[src/rtl/mem_port_arbiter_if.sv]
// Bus bundle between the pipeline ports, the arbiter and the external SRAM.
//   Fetch port : if_req, if_addr -> if_ready, if_rdata
//   Data port  : mem_rd_req, mem_wr_req, mem_addr, mem_wdata -> mem_ready, mem_rdata
//   Status     : grant_data (current transaction belongs to the data port)
//   SRAM side  : sram_addr, sram_dq_out, sram_dq_oe, sram_we_n -> / <- sram_dq_in
// modport slave is the arbiter's view; modport master is the pipeline/SRAM view.
interface mem_port_arbiter_if #(
  parameter int unsigned SRAM_AW = 17
);
  logic               if_req;
  logic [31:0]        if_addr;
  logic               if_ready;
  logic [31:0]        if_rdata;
  logic               mem_rd_req;
  logic               mem_wr_req;
  logic [31:0]        mem_addr;
  logic [31:0]        mem_wdata;
  logic               mem_ready;
  logic [31:0]        mem_rdata;
  logic               grant_data;
  logic [SRAM_AW-1:0] sram_addr;
  logic [15:0]        sram_dq_out;
  logic               sram_dq_oe;
  logic [15:0]        sram_dq_in;
  logic               sram_we_n;

  modport slave (
    input  if_req, if_addr, mem_rd_req, mem_wr_req, mem_addr, mem_wdata, sram_dq_in,
    output if_ready, if_rdata, mem_ready, mem_rdata, grant_data,
    output sram_addr, sram_dq_out, sram_dq_oe, sram_we_n
  );

  modport master (
    output if_req, if_addr, mem_rd_req, mem_wr_req, mem_addr, mem_wdata, sram_dq_in,
    input  if_ready, if_rdata, mem_ready, mem_rdata, grant_data,
    input  sram_addr, sram_dq_out, sram_dq_oe, sram_we_n
  );
endinterface

[src/rtl/mem_port_arbiter.sv]
// Round-robin arbiter sharing one 16-bit SRAM between the fetch port and the data port.
// Each 32-bit access is split into a LO and a HI half-word phase of WAIT_CYC+1 cycles,
// followed by a one-cycle DONE state that pulses the served port's ready.
// Ports:
//   clk  - rising-edge clock
//   rst  - asynchronous active-low reset
//   bus  - mem_port_arbiter_if.slave: fetch/data request ports and SRAM pins
module mem_port_arbiter #(
  parameter int unsigned WAIT_CYC  = 2,
  parameter int unsigned DATA_BASE = 1024,
  parameter int unsigned SRAM_AW   = 17
) (
  input logic               clk,
  input logic               rst,
  mem_port_arbiter_if.slave bus
);

  typedef enum logic [1:0] {StIdle, StLo, StHi, StDone} state_e;

  state_e             state;
  logic [2:0]         cnt;
  logic               last_data;   // 1: data port was served most recently
  logic               cur_data;
  logic               cur_write;
  logic [15:0]        word;
  logic [31:0]        wdata;
  logic [15:0]        lo_data;

  logic               if_ready_q;
  logic [31:0]        if_rdata_q;
  logic               mem_ready_q;
  logic [31:0]        mem_rdata_q;
  logic               grant_data_q;
  logic [SRAM_AW-1:0] sram_addr_q;
  logic [15:0]        sram_dq_out_q;
  logic               sram_dq_oe_q;
  logic               sram_we_n_q;

  logic               data_req;
  logic               any_req;
  logic               pick_data;
  logic               pick_write;
  logic [31:0]        data_off;
  logic [15:0]        acc_word;
  logic               phase_end;

  assign data_req   = bus.mem_rd_req | bus.mem_wr_req;
  assign any_req    = bus.if_req | data_req;
  // Data wins when fetch is idle, or on a tie when fetch was served last.
  assign pick_data  = data_req & (~bus.if_req | ~last_data);
  // Read+write together is a store.
  assign pick_write = pick_data & bus.mem_wr_req;
  assign data_off   = bus.mem_addr - 32'(DATA_BASE);
  assign acc_word   = pick_data ? data_off[17:2] : bus.if_addr[17:2];
  assign phase_end  = (cnt == 3'(WAIT_CYC));

  logic unused_addr_bits;
  assign unused_addr_bits = ^{data_off[31:18], data_off[1:0],
                              bus.if_addr[31:18], bus.if_addr[1:0]};

  always_ff @(posedge clk or negedge rst) begin
    if (!rst) begin
      state         <= StIdle;
      cnt           <= 3'd0;
      last_data     <= 1'b0;
      cur_data      <= 1'b0;
      cur_write     <= 1'b0;
      word          <= 16'd0;
      wdata         <= 32'd0;
      lo_data       <= 16'd0;
      if_ready_q    <= 1'b0;
      if_rdata_q    <= 32'd0;
      mem_ready_q   <= 1'b0;
      mem_rdata_q   <= 32'd0;
      grant_data_q  <= 1'b0;
      sram_addr_q   <= '0;
      sram_dq_out_q <= 16'd0;
      sram_dq_oe_q  <= 1'b0;
      sram_we_n_q   <= 1'b1;
    end else begin
      unique case (state)
        StIdle: begin
          if (any_req) begin
            cur_data     <= pick_data;
            cur_write    <= pick_write;
            word         <= acc_word;
            wdata        <= bus.mem_wdata;
            cnt          <= 3'd0;
            grant_data_q <= pick_data;
            sram_addr_q  <= SRAM_AW'({acc_word, 1'b0});
            sram_we_n_q  <= ~pick_write;
            sram_dq_oe_q <= pick_write;
            if (pick_write) begin
              sram_dq_out_q <= bus.mem_wdata[15:0];
            end
            state        <= StLo;
          end
        end
        StLo: begin
          if (phase_end) begin
            lo_data     <= bus.sram_dq_in;
            cnt         <= 3'd0;
            sram_addr_q <= SRAM_AW'({word, 1'b1});
            if (cur_write) begin
              sram_dq_out_q <= wdata[31:16];
            end
            state       <= StHi;
          end else begin
            cnt <= cnt + 3'd1;
          end
        end
        StHi: begin
          if (phase_end) begin
            // Ready and read data become visible together in DONE.
            if (cur_data) begin
              mem_ready_q <= 1'b1;
              if (!cur_write) begin
                mem_rdata_q <= {bus.sram_dq_in, lo_data};
              end
            end else begin
              if_ready_q <= 1'b1;
              if_rdata_q <= {bus.sram_dq_in, lo_data};
            end
            sram_we_n_q  <= 1'b1;
            sram_dq_oe_q <= 1'b0;
            state        <= StDone;
          end else begin
            cnt <= cnt + 3'd1;
          end
        end
        StDone: begin
          if_ready_q   <= 1'b0;
          mem_ready_q  <= 1'b0;
          grant_data_q <= 1'b0;
          last_data    <= cur_data;
          state        <= StIdle;
        end
        default: state <= StIdle;
      endcase
    end
  end

  assign bus.if_ready    = if_ready_q;
  assign bus.if_rdata    = if_rdata_q;
  assign bus.mem_ready   = mem_ready_q;
  assign bus.mem_rdata   = mem_rdata_q;
  assign bus.grant_data  = grant_data_q;
  assign bus.sram_addr   = sram_addr_q;
  assign bus.sram_dq_out = sram_dq_out_q;
  assign bus.sram_dq_oe  = sram_dq_oe_q;
  assign bus.sram_we_n   = sram_we_n_q;

endmodule

[src/flat_wrapper.sv]
// flat-port wrapper written by rule: the top's interface ports become plain ports
module mem_port_arbiter_flat 
#(
  parameter int unsigned WAIT_CYC  = 2,
  parameter int unsigned DATA_BASE = 1024,
  parameter int unsigned SRAM_AW   = 17
)
  (clk, rst, bus_if_req, bus_if_addr, bus_mem_rd_req, bus_mem_wr_req, bus_mem_addr, bus_mem_wdata, bus_sram_dq_in, bus_if_ready, bus_if_rdata, bus_mem_ready, bus_mem_rdata, bus_grant_data, bus_sram_addr, bus_sram_dq_out, bus_sram_dq_oe, bus_sram_we_n);
  mem_port_arbiter_if #(.SRAM_AW(SRAM_AW)) bus_i ();
  input logic clk;
  input logic rst;
  input wire logic [$bits(bus_i.if_req)-1:0] bus_if_req;
  input wire logic [$bits(bus_i.if_addr)-1:0] bus_if_addr;
  input wire logic [$bits(bus_i.mem_rd_req)-1:0] bus_mem_rd_req;
  input wire logic [$bits(bus_i.mem_wr_req)-1:0] bus_mem_wr_req;
  input wire logic [$bits(bus_i.mem_addr)-1:0] bus_mem_addr;
  input wire logic [$bits(bus_i.mem_wdata)-1:0] bus_mem_wdata;
  input wire logic [$bits(bus_i.sram_dq_in)-1:0] bus_sram_dq_in;
  output wire logic [$bits(bus_i.if_ready)-1:0] bus_if_ready;
  output wire logic [$bits(bus_i.if_rdata)-1:0] bus_if_rdata;
  output wire logic [$bits(bus_i.mem_ready)-1:0] bus_mem_ready;
  output wire logic [$bits(bus_i.mem_rdata)-1:0] bus_mem_rdata;
  output wire logic [$bits(bus_i.grant_data)-1:0] bus_grant_data;
  output wire logic [$bits(bus_i.sram_addr)-1:0] bus_sram_addr;
  output wire logic [$bits(bus_i.sram_dq_out)-1:0] bus_sram_dq_out;
  output wire logic [$bits(bus_i.sram_dq_oe)-1:0] bus_sram_dq_oe;
  output wire logic [$bits(bus_i.sram_we_n)-1:0] bus_sram_we_n;
  assign bus_i.if_req = bus_if_req;
  assign bus_i.if_addr = bus_if_addr;
  assign bus_i.mem_rd_req = bus_mem_rd_req;
  assign bus_i.mem_wr_req = bus_mem_wr_req;
  assign bus_i.mem_addr = bus_mem_addr;
  assign bus_i.mem_wdata = bus_mem_wdata;
  assign bus_i.sram_dq_in = bus_sram_dq_in;
  assign bus_if_ready = bus_i.if_ready;
  assign bus_if_rdata = bus_i.if_rdata;
  assign bus_mem_ready = bus_i.mem_ready;
  assign bus_mem_rdata = bus_i.mem_rdata;
  assign bus_grant_data = bus_i.grant_data;
  assign bus_sram_addr = bus_i.sram_addr;
  assign bus_sram_dq_out = bus_i.sram_dq_out;
  assign bus_sram_dq_oe = bus_i.sram_dq_oe;
  assign bus_sram_we_n = bus_i.sram_we_n;
  mem_port_arbiter #(.WAIT_CYC(WAIT_CYC), .DATA_BASE(DATA_BASE), .SRAM_AW(SRAM_AW)) u_core (.clk(clk), .rst(rst), .bus(bus_i));
endmodule
[config.mk]
export PLATFORM = asap7
export DESIGN_NAME = mem_port_arbiter_flat
export DESIGN_NICKNAME = d
export VERILOG_FILES = /design/src/rtl/mem_port_arbiter_if.sv /design/src/rtl/mem_port_arbiter.sv /design/src/flat_wrapper.sv
export SDC_FILE = /design/constraint.sdc
export NUM_CORES = 1
export LEC_CHECK = 0
export BUFFER_PORTS_ARGS = -buffer_cell BUFx2_ASAP7_75t_R
export CORE_ASPECT_RATIO = 1.25
export CORE_MARGIN = 1
export CORE_UTILIZATION = 50
export CORNER = WC
export DETAILED_ROUTE_END_ITERATION = 8
export PLACE_DENSITY = 0.77
export SKIP_LAST_GASP = 1
export SLEW_MARGIN = 10
export SYNTH_ARGS = -nofsm -noshare
export SYNTH_HDL_FRONTEND = slang
export SYNTH_SLANG_ARGS = --single-unit
[constraint.sdc]
# times in ps, capacitances in fF
create_clock -name clk -period 491 [get_ports clk]
set_clock_uncertainty 5 [all_clocks]
set_input_delay 73.65 -clock clk [delete_from_list [all_inputs] [get_ports clk]]
set_output_delay 73.65 -clock clk [all_outputs]
set_load 1 [all_outputs]
==> impl_metrics.tcl, run 1 <==
set metrics [dict create \
    gr-usage-all-layers_pct 9.99 \
    worstPathRequired_ps 599 \
    p_int_uw 882 \
    sw_frac_of_total_pct 35.3 \
    post_synth_num_cell_types 31 \
    start_kind "register" \
    netlist_instances 757 \
    cts_setup_buffers 0 \
    pre_cts_ws_ps 28.2 \
    start_util_pct 50.6 \
    cts_made_buffers 17 \
    crit_type "register to register" \
    cts_tree "built" \
    max-cap-violations 0 \
    yosys_register_bits 158 \
    drt-pass1-iter-count 4 \
    routed_wl_um 2260 \
    p_leak_nw 1470 \
    power.switching_uw 481 \
    period_needed_ps 465 \
    yosysTopAreaCell "DFFASRHQNx1" \
    grt_util_m4_pct 3.08 \
    drive_gt1_share_pct 40.4 \
    fin_ws_ps 25.9 \
    antenna_left 0 \
    cts_buffer_depth 2 \
    post-synth-top-count-cell "DFFASRHQNx1" \
    syn_to_final_growth_pct 31.2 \
    drt-vias-per-instance 6.23 \
    ys_seq_area_share_pct 54.3 \
    vias 8189 \
    synthDominantCellAreaShare_pct 54.3 \
    critPathMaxStageDelay_ps 131 \
    routedWlPerCell_um 1.72 \
    drc 0 \
    grt_start_max_net_pins 58 \
    fmax_mhz 2150 \
    end_kind "register" \
    max-slew-margin-rel_pct 38.4 \
    syn-cell-area_um2 110 \
    grtUsagem3_pct 20.9 \
    drv_slew 0 \
    nFillCells 1155 \
    core_um2 218 \
    yosys-top-cells-area "DFFASRHQNx1 (54%), AO21x1 (7.8%), OA21x2 (7.6%)" \
    n_antenna_cell 0 \
    crit_slowest_cell "DFFASRHQNx1" \
    dieHeight_um 18.6 \
    rows 61 \
    fin_crit_sh_pct 94.7 \
    grt_overflow 0 \
    clk_pin_slew_ps 26 \
    ys_async_sr_fraction_pct 100 \
    ys.warnings.count 1 \
    die-area_um2 284 \
    finalHoldViolations 0 \
    grt_pass1_wl_um 3650 \
    clk_latency_ps 126 \
    grt_pass1_vias 7646 \
    crit_chain "INVx1 > AND2x2 > NAND2x1 > OA211x2 > AO21x1" \
    synthTopCellsByCount "DFFASRHQNx1 (158), INVx1 (119), AO21x1 (98), NAND2x1 (91), OA21x2 (82)" \
    finalSetupViolCount 0 \
    outcome "complete, no violations" \
    hpwl_um 1600 \
    die_x_um 15.3 \
    gr-usage-m2_pct 21.9 \
    min_path_type "primary input to register" \
    path_max_fanout 24 \
    syn_avg_cell_area_um2 0.146 \
    clockRootBuffer "BUFx4" \
    hold_ws_ps 5.83 \
    cts_sinks 158 \
    tns_ps 0 \
    p_per_area_mw_per_mm2 9430 \
    io_pins 219 \
    top_usage_layer "M2" \
    cts_max_level 4 \
    gp_congestion 0.557 \
    crit_arrival_ps 574 \
    ir_drop_uv 3750 \
    drtIter0Drc 264 \
    nets 1296 \
    grt_setup_unrepaired "no" \
    p_seq_share_pct 38.2 \
    io_buffers 186 \
    ys_dominant_reg_cell "DFFASRHQNx1" \
    tightest_slew_ps 197 \
    p_comb_share_pct 42.5 \
    clock_power_share_pct 19.3 \
]
-- layout by cell type, fill, tap and decap left out, drive strengths merged, types with 14 or more instances in the layout --
master | netlist | routed
OR3 | 14 | 14
TIEHI | 1 | 158
NAND2 | 92 | 92
OA211 | 29 | 29
DFFASRHQN | 158 | 158
AO21 | 98 | 98
OA21 | 82 | 82
NOR2 | 35 | 35
INV | 120 | 131
BUF | 42 | 306
AND2 | 40 | 40
-- worst max-delay path: cells and delay by family, from the launching register on --
kind,cells,cell delay (ps)
compound gates,2,95
buf+inv,1,77
flops,1,131
simple gates,2,133
-- layer usage --
metal,vias to the layer above,wire length [um]
M7,-,0
M6,0,0
M5,0,98
M4,122,213
M3,518,1170
M2,4432,785
M1,3117,-
-- registers in the layout, summed over array words and instances, names as in the netlist, 3 cells and up --
register,count
u_core.word,16
u_core.wdata,16
u_core.cnt,3
u_core.bus.sram_addr,17
u_core.bus.mem_rdata,32
u_core.lo_data,16
u_core.bus.if_rdata,32
u_core.bus.sram_dq_out,16
-- timing repair --
action                                  CTS  global route
hold endpoints to repair                105            19
hold buffers                             57            19
endpoints found under the setup margin    0             0
-- final timing paths --
path                                        startpoint  cells past startpoint                                endpoint  slack (ps)
hold reg to reg            u_core.word[12]$_DFFE_PN0P_                      1             u_core.word[12]$_DFFE_PN0P_          77
setup / recovery           u_core.state[0]$_DFFE_PN0P_                      5     u_core.bus.sram_addr[6]$_DFFE_PN0P_          26
hold / removal                       bus_mem_wdata[13]                      3  u_core.bus.sram_dq_out[13]$_DFFE_PN0P_           6
setup reg to reg           u_core.state[0]$_DFFE_PN0P_                      5     u_core.bus.sram_addr[6]$_DFFE_PN0P_          26
min in group asynchronous                          rst                      5        u_core.bus.sram_we_n$_DFFE_PN1P_          31
max in group asynchronous                          rst                      5     u_core.bus.sram_addr[6]$_DFFE_PN0P_         356
-- power groups by stage --
stage	registers, mW	clock network, mW	logic, mW
4_1_cts	0.522	0.267	0.580
3_5_place_dp	0.526	0	0.572
5_1_grt	0.529	0.276	0.613
3_3_place_gp	0.526	0	0.566
2_1_floorplan	0.518	0	0.450
6_report	0.521	0.264	0.580
-- cell type report --
| class | instances | area (um2) | area share (%) |
|---|---|---|---|
| flip-flops and latches | 158 | 59.9 | 41.4 |
| tie cells | 158 | 6.91 | 4.78 |
| well taps | 122 | 3.56 | 2.46 |
| multi-input cells | 436 | 41.7 | 28.8 |
| clock buffers | 18 | 3.57 | 2.47 |
| inverters | 120 | 5.26 | 3.64 |
| clock inverters | 14 | 2.14 | 1.48 |
| repair buffers | 288 | 21.6 | 14.9 |
-- cells by family after synthesis --
| group | Yosys count | synth area share [%] |
|---|---|---|
| buf+inv | 162 | 7.81 |
| compound gates | 233 | 21.3 |
| simple gates | 200 | 16.1 |
| other cells | 1 | 0.0397 |
| xor+xnor | 3 | 0.436 |
| flops | 158 | 54.3 |
-- per-stage QoR --
step / area [um2] / std cells / utilization [%] / power [mW]
after global placement: 133 / 1206 / 61.2 / 1.09
after global routing: 145 / 1314 / 66.4 / 1.42
after floorplan: 117 / 914 / - / 0.968
after detailed placement: 133 / 1206 / 61.2 / 1.10
after CTS: 143 / 1295 / 65.8 / 1.37
final: 145 / 1314 / 66.4 / 1.37
Note: power is estimated with default switching activity, not from simulation.
==> run 2: changes to the inputs <==
BUFFER_PORTS_ARGS = unset   (was -buffer_cell BUFx2_ASAP7_75t_R)
DONT_BUFFER_PORTS = 1   (was unset)
PLACE_DENSITY = 0.68   (was 0.77)
==> run 2 against run 1 <==
Compared with the run above: die area is the same; global-route usage down 0.53 points; non-clock buffer count down 120; fmax shrank 1.6%; critical path type unchanged; largest cell class unchanged.
==> impl_metrics.tcl, run 2 (synthesized netlist as in run 1, its figures left out) <==
set metrics [dict create \
    outcome "complete, no violations" \
    io_pins 219 \
    cts_sinks 158 \
    nets 1176 \
    dieHeight_um 18.6 \
    grt_pass1_wl_um 3440 \
    drv_slew 0 \
    ir_drop_uv 3780 \
    path_max_fanout 32 \
    start_kind "register" \
    drt-vias-per-instance 6.35 \
    final_common_cell "BUFx2" \
    crit_slowest_cell "DFFASRHQNx1" \
    p_per_area_mw_per_mm2 9830 \
    critPathLaunch "u_core.state[0]$_DFFE_PN0P_" \
    fin_crit_sh_pct 96.3 \
    critPathMaxStageDelay_ps 127 \
    syn_to_final_growth_pct 23.3 \
    vias 7586 \
    path_common_cell "BUFx2" \
    critPathCapture "u_core.lo_data[10]$_DFFE_PN0P_" \
    p_leak_nw 1300 \
    finalHoldViolations 0 \
    top_usage_layer "M2" \
    drive_gt1_share_pct 33.8 \
    end_kind "register" \
    dp_cells 1013 \
    routed_wl_um 2230 \
    rrSetupSlack_ps 18 \
    timing.rr.end "u_core.lo_data[10]$_DFFE_PN0P_" \
    postLayoutCoreUtil_pct 62.4 \
    drt-pass1-iter-count 4 \
    crit_arrival_ps 558 \
    n_antenna_cell 0 \
    clockRootBuffer "BUFx4" \
    rows 61 \
    final_cell_mix "BUFx2 (160), DFFASRHQNx1 (158), TIEHIx1 (158), INVx1 (119), AO21x1 (98)" \
    final_cells 1194 \
    reg2reg_from "u_core.state[0]$_DFFE_PN0P_" \
    clk_pin_slew_ps 23 \
    min_path_type "primary input to register" \
    tns_ps 0 \
    tightest_slew_ps 220 \
    antenna_left 0 \
    worstPathRequired_ps 577 \
    max-slew-margin-rel_pct 31.2 \
    cts_made_buffers 17 \
    crit_chain "OR5x1 > BUFx2 > NAND2x1 > OA21x2 > BUFx2" \
    cts_buffer_depth 2 \
    io_buffers 0 \
    drtIter0Drc 128 \
    hpwl_um 1460 \
    drc 0 \
    gr-usage-m2_pct 20.3 \
    gr-usage-all-layers_pct 9.46 \
    crit_type "register to register" \
    period_needed_ps 473 \
    fmax_mhz 2120 \
    grt_setup_unrepaired "no" \
    finalSetupViolCount 0 \
    clk_latency_ps 126 \
    core_um2 218 \
    grt_util_m4_pct 3.71 \
    cts_tree "built" \
    start_util_pct 50.6 \
    die-area_um2 284 \
    grtUsagem3_pct 19.4 \
    grt_pass1_vias 7038 \
    max-cap-violations 0 \
    grt_overflow 0 \
    ff2ff_path_depth 5 \
    grt_start_max_net_pins 159 \
    die_x_um 15.3 \
    cts_max_level 4 \
    routedWlPerCell_um 1.86 \
    gp_congestion 0.552 \
]
## run 2: cell count changes in the layout (fill, tap and decap cells not counted), sizes merged
cell and delta:
BUF -113, INV -4, CKINVDC -3
## run 2: layout make-up
| class | instances | area, um2 |
|---|---|---|
| fill | 1146 | 82.0 |
| sequential | 158 | 59.9 |
| multi-input combinational | 436 | 41.7 |
| timing repair buffer | 168 | 13.5 |
| tie | 158 | 6.91 |
| inverter | 120 | 5.26 |
| clock buffer | 25 | 4.49 |
| tap | 122 | 3.56 |
| clock inverter | 7 | 0.627 |
## run 2: worst min path at each step
stage / slack, ps / endpoint / cells past startpoint / startpoint
after CTS: 0.2 / u_core.bus.mem_rdata[29]$_DFFE_PN0P_ / 3 / bus_sram_dq_in[13]
after floorplan: 26 / u_core.bus.sram_we_n$_DFFE_PN1P_ / 0 / rst
after detailed placement: 43 / u_core.bus.mem_rdata[7]$_DFFE_PN0P_ / 0 / rst
after global placement: 44 / u_core.bus.mem_rdata[7]$_DFFE_PN0P_ / 0 / rst
final: 7 / u_core.bus.sram_dq_out[13]$_DFFE_PN0P_ / 3 / bus_mem_wdata[13]
after global routing: 0.1 / u_core.bus.if_rdata[26]$_DFFE_PN0P_ / 3 / bus_sram_dq_in[10]
## run 2: metrics by stage
stage	hold WS [ps]	cell area, um2	worst slack [ps]	total power [mW]
global route	0.144	136	0.566	1.39
detailed placement	43.3	119	46.4	1.01
CTS	0.246	133	10.8	1.34
global placement	43.9	119	51.1	1.01
finish	6.81	136	18.4	1.34
floorplan	25.8	117	48.2	0.968
## run 2: repair_timing
action / in CTS / in global routing
setup endpoints to repair: 0 / 1
hold buffers: 126 / 21
setup buffers: 0 / 0
endpoints found under the hold margin: 257 / 67
## run 2: report_power, final
| group | leakage, nW | internal [mW] | switching (mW) |
|---|---|---|---|
| logic | 844 | 0.287 | 0.266 |
| clock network | 100 | 0.151 | 0.111 |
| registers | 351 | 0.441 | 0.0787 |
## run 2: critical path, delay by kind of cell, from the launching register on
family	cells	cell delay [ps]
AND/OR/NAND/NOR	2	132
flip-flops	1	127
AO/OA/AOI/OAI	1	38
buffers and inverters	2	128
## run 2: metal layers
layer  vias up  wire [um]
M4         125        234
M5           0        118
M6           0          0
M1        2877          -
M2        4103        779
M3         481       1090
M7           -          0
==> run 3: changes to the inputs <==
ABC_AREA = 1   (was unset)
==> run 3 against run 2 <==
Compared with the run above: critical path depth up 2; cell area increased by 3.5%; sequential power is 0.8% lower; first-iteration DRC count rose by 29%; core utilization rose by 1.4 points; wire length up 1.2%; combinational power rose by 12%; worst setup slack worse by 7.9 ps; sequential cell count unchanged; largest power group unchanged.
==> impl_metrics.tcl, run 3 <==
set metrics [dict create \
    netlist_instances 803 \
    ys_seq_area_share_pct 53.1 \
    antenna_left 0 \
    cts_tree "built" \
    crit_type "register to register" \
    die-area_um2 290 \
    n_antenna_cell 0 \
    end_kind "register" \
    ys_async_sr_fraction_pct 100 \
    drtIter0Drc 165 \
    clockRootBuffer "BUFx4" \
    cts_setup_buffers 0 \
    final_common_cell "BUFx2" \
    p_total_mw 1.39 \
    min_path_type "primary input to register" \
    drt-vias-per-instance 6.05 \
    p_per_area_mw_per_mm2 9860 \
    fmax_mhz 2080 \
    syn_to_final_growth_pct 24.6 \
    io_buffers 0 \
    tns_ps 0 \
    drc 0 \
    fin_ws_ps 10.4 \
    grt_setup_unrepaired "no" \
    routedWlPerCell_um 1.78 \
    grt_pass1_wl_um 3570 \
    syn-cell-area_um2 113 \
    cts_max_level 4 \
    worstPathRequired_ps 575 \
    hold_end "u_core.bus.sram_addr[5]$_DFFE_PN0P_" \
    yosysTopAreaCell "DFFASRHQNx1" \
    timing.rr.end "u_core.bus.sram_dq_out[4]$_DFFE_PN0P_" \
    ir_drop_uv 4200 \
    rows 61 \
    holdPathStages 4 \
    vias 7653 \
    post_synth_num_cell_types 24 \
    p_leak_nw 1330 \
    drt-pass1-iter-count 4 \
    cts_sinks 158 \
    io_pins 219 \
    start_kind "register" \
    outcome "complete, no violations" \
    reg2reg_from "u_core.state[0]$_DFFE_PN0P_" \
    grt_start_max_net_pins 159 \
    synthTopCellsByCount "DFFASRHQNx1 (158), INVx1 (150), AO21x1 (130), NOR2x1 (120), NAND2x1 (77)" \
    ys.warnings.count 1 \
    tightest_slew_ps 217 \
    rrSetupSlack_ps 10 \
    cts_buffer_depth 2 \
    synthDominantCellAreaShare_pct 53.1 \
    gr-usage-all-layers_pct 9.52 \
    grt_overflow 0 \
    path_max_fanout 62 \
    drive_gt1_share_pct 22.7 \
    max-cap-violations 0 \
    hpwl_um 1500 \
    dieHeight_um 18.8 \
    ys_dominant_reg_cell "DFFASRHQNx1" \
    nets 1247 \
    max-slew-margin-rel_pct 32.3 \
    die_x_um 15.4 \
    routed_wl_um 2250 \
    yosys_register_bits 158 \
    period_needed_ps 481 \
    drv_slew 0 \
    clk_pin_slew_ps 25 \
    start_util_pct 51.2 \
    cts_made_buffers 17 \
    syn_avg_cell_area_um2 0.141 \
    yosys-top-cells-area "DFFASRHQNx1 (53%), AO21x1 (10%), NOR2x1 (9.3%)" \
    pre_cts_ws_ps 17.4 \
    final_cell_mix "BUFx2 (171), DFFASRHQNx1 (158), TIEHIx1 (158), INVx1 (150), AO21x1 (129)" \
    post-synth-top-count-cell "DFFASRHQNx1" \
    clk_latency_ps 125 \
    crit_arrival_ps 564 \
    holdCritStartpoint "bus_if_addr[6]" \
    ff2ff_path_depth 7 \
    finalSetupViolCount 0 \
    core_um2 221 \
    fin_crit_sh_pct 97.9 \
    finalHoldViolations 0 \
    postLayoutCoreUtil_pct 63.8 \
    grt_pass1_vias 7299 \
    gp_congestion 0.590 \
]
==> run 3: kinds of logic after synthesis <==
group,synth area share [%]
AND/OR/NAND/NOR,18.3
flip-flops,53.1
AO/OA/AOI/OAI,19.4
XOR/XNOR,0.710
buffers and inverters,8.50
other,0.0387
==> run 3: where the power goes <==
group,total [mW],switching [mW],internal (mW)
logic,0.618,0.356,0.261
clock network,0.254,0.118,0.136
registers,0.516,0.0624,0.454
total,1.39,0.536,0.850
==> run 3: metrics by stage <==
| stage | cell area [um2] | std cells | hold WS, ps |
|---|---|---|---|
| 6_report | 141 | 1265 | 6.22 |
| 5_1_grt | 141 | 1265 | 0.146 |
| 4_1_cts | 139 | 1256 | 0.937 |
| 3_5_place_dp | 123 | 1069 | 44.2 |
| 3_3_place_gp | 123 | 1069 | 43.3 |
| 2_1_floorplan | 120 | 960 | 25.8 |
==> run 3: per-layer routing <==
metal / wire length [um] / part of all wire, % / track usage (%) / vias to the layer above
M7: 0 / 0 / 0 / -
M6: 0 / 0 / 0 / 0
M5: 103 / 4.6 / 2.95 / 2
M4: 246 / 11 / 4.22 / 107
M3: 1120 / 50 / 19.7 / 430
M2: 785 / 35 / 20.1 / 4159
M1: - / - / - / 2955
==> run 3: critical path, cell delays in order (launching register included) <==
cell and delay [ps]:
DFFASRHQNx1 103, BUFx2 48, NOR2x2 26, BUFx5 87, NOR2x1 42, BUFx2 39, AO21x1 36, OAI21x1 19
==> run 3: repair_timing <==
| action | 4_1_cts | 5_1_grt |
|---|---|---|
| endpoints found under the hold margin | 266 | 45 |
| hold buffers | 155 | 7 |
| setup endpoints to repair | 0 | 19 |
==> run 3: worst max-delay path by stage <==
stage	endpoint	cells past startpoint	slack, ps	start
CTS	u_core.bus.sram_dq_out[3]$_DFFE_PN0P_	7	12	u_core.state[1]$_DFFE_PN0P_
floorplan	u_core.bus.sram_addr[14]$_DFFE_PN0P_	7	58	u_core.state[1]$_DFFE_PN0P_
finish	u_core.bus.sram_dq_out[4]$_DFFE_PN0P_	7	10	u_core.state[0]$_DFFE_PN0P_
global placement	u_core.bus.sram_dq_out[13]$_DFFE_PN0P_	7	20	u_core.state[1]$_DFFE_PN0P_
global route	u_core.bus.sram_dq_out[2]$_DFFE_PN0P_	7	2	u_core.state[0]$_DFFE_PN0P_
detailed placement	u_core.bus.sram_dq_out[3]$_DFFE_PN0P_	7	17	u_core.state[1]$_DFFE_PN0P_
==> run 3: layout make-up <==
class | count | area, um2
clock buffers | 21 | 3.86
clock inverters | 11 | 1.22
fillers | 1155 | 79.9
inverters | 153 | 6.75
multi-input cells | 455 | 43.4
flip-flops and latches | 158 | 59.9
well taps | 122 | 3.56
tie cells | 158 | 6.91
repair buffers | 187 | 15.1
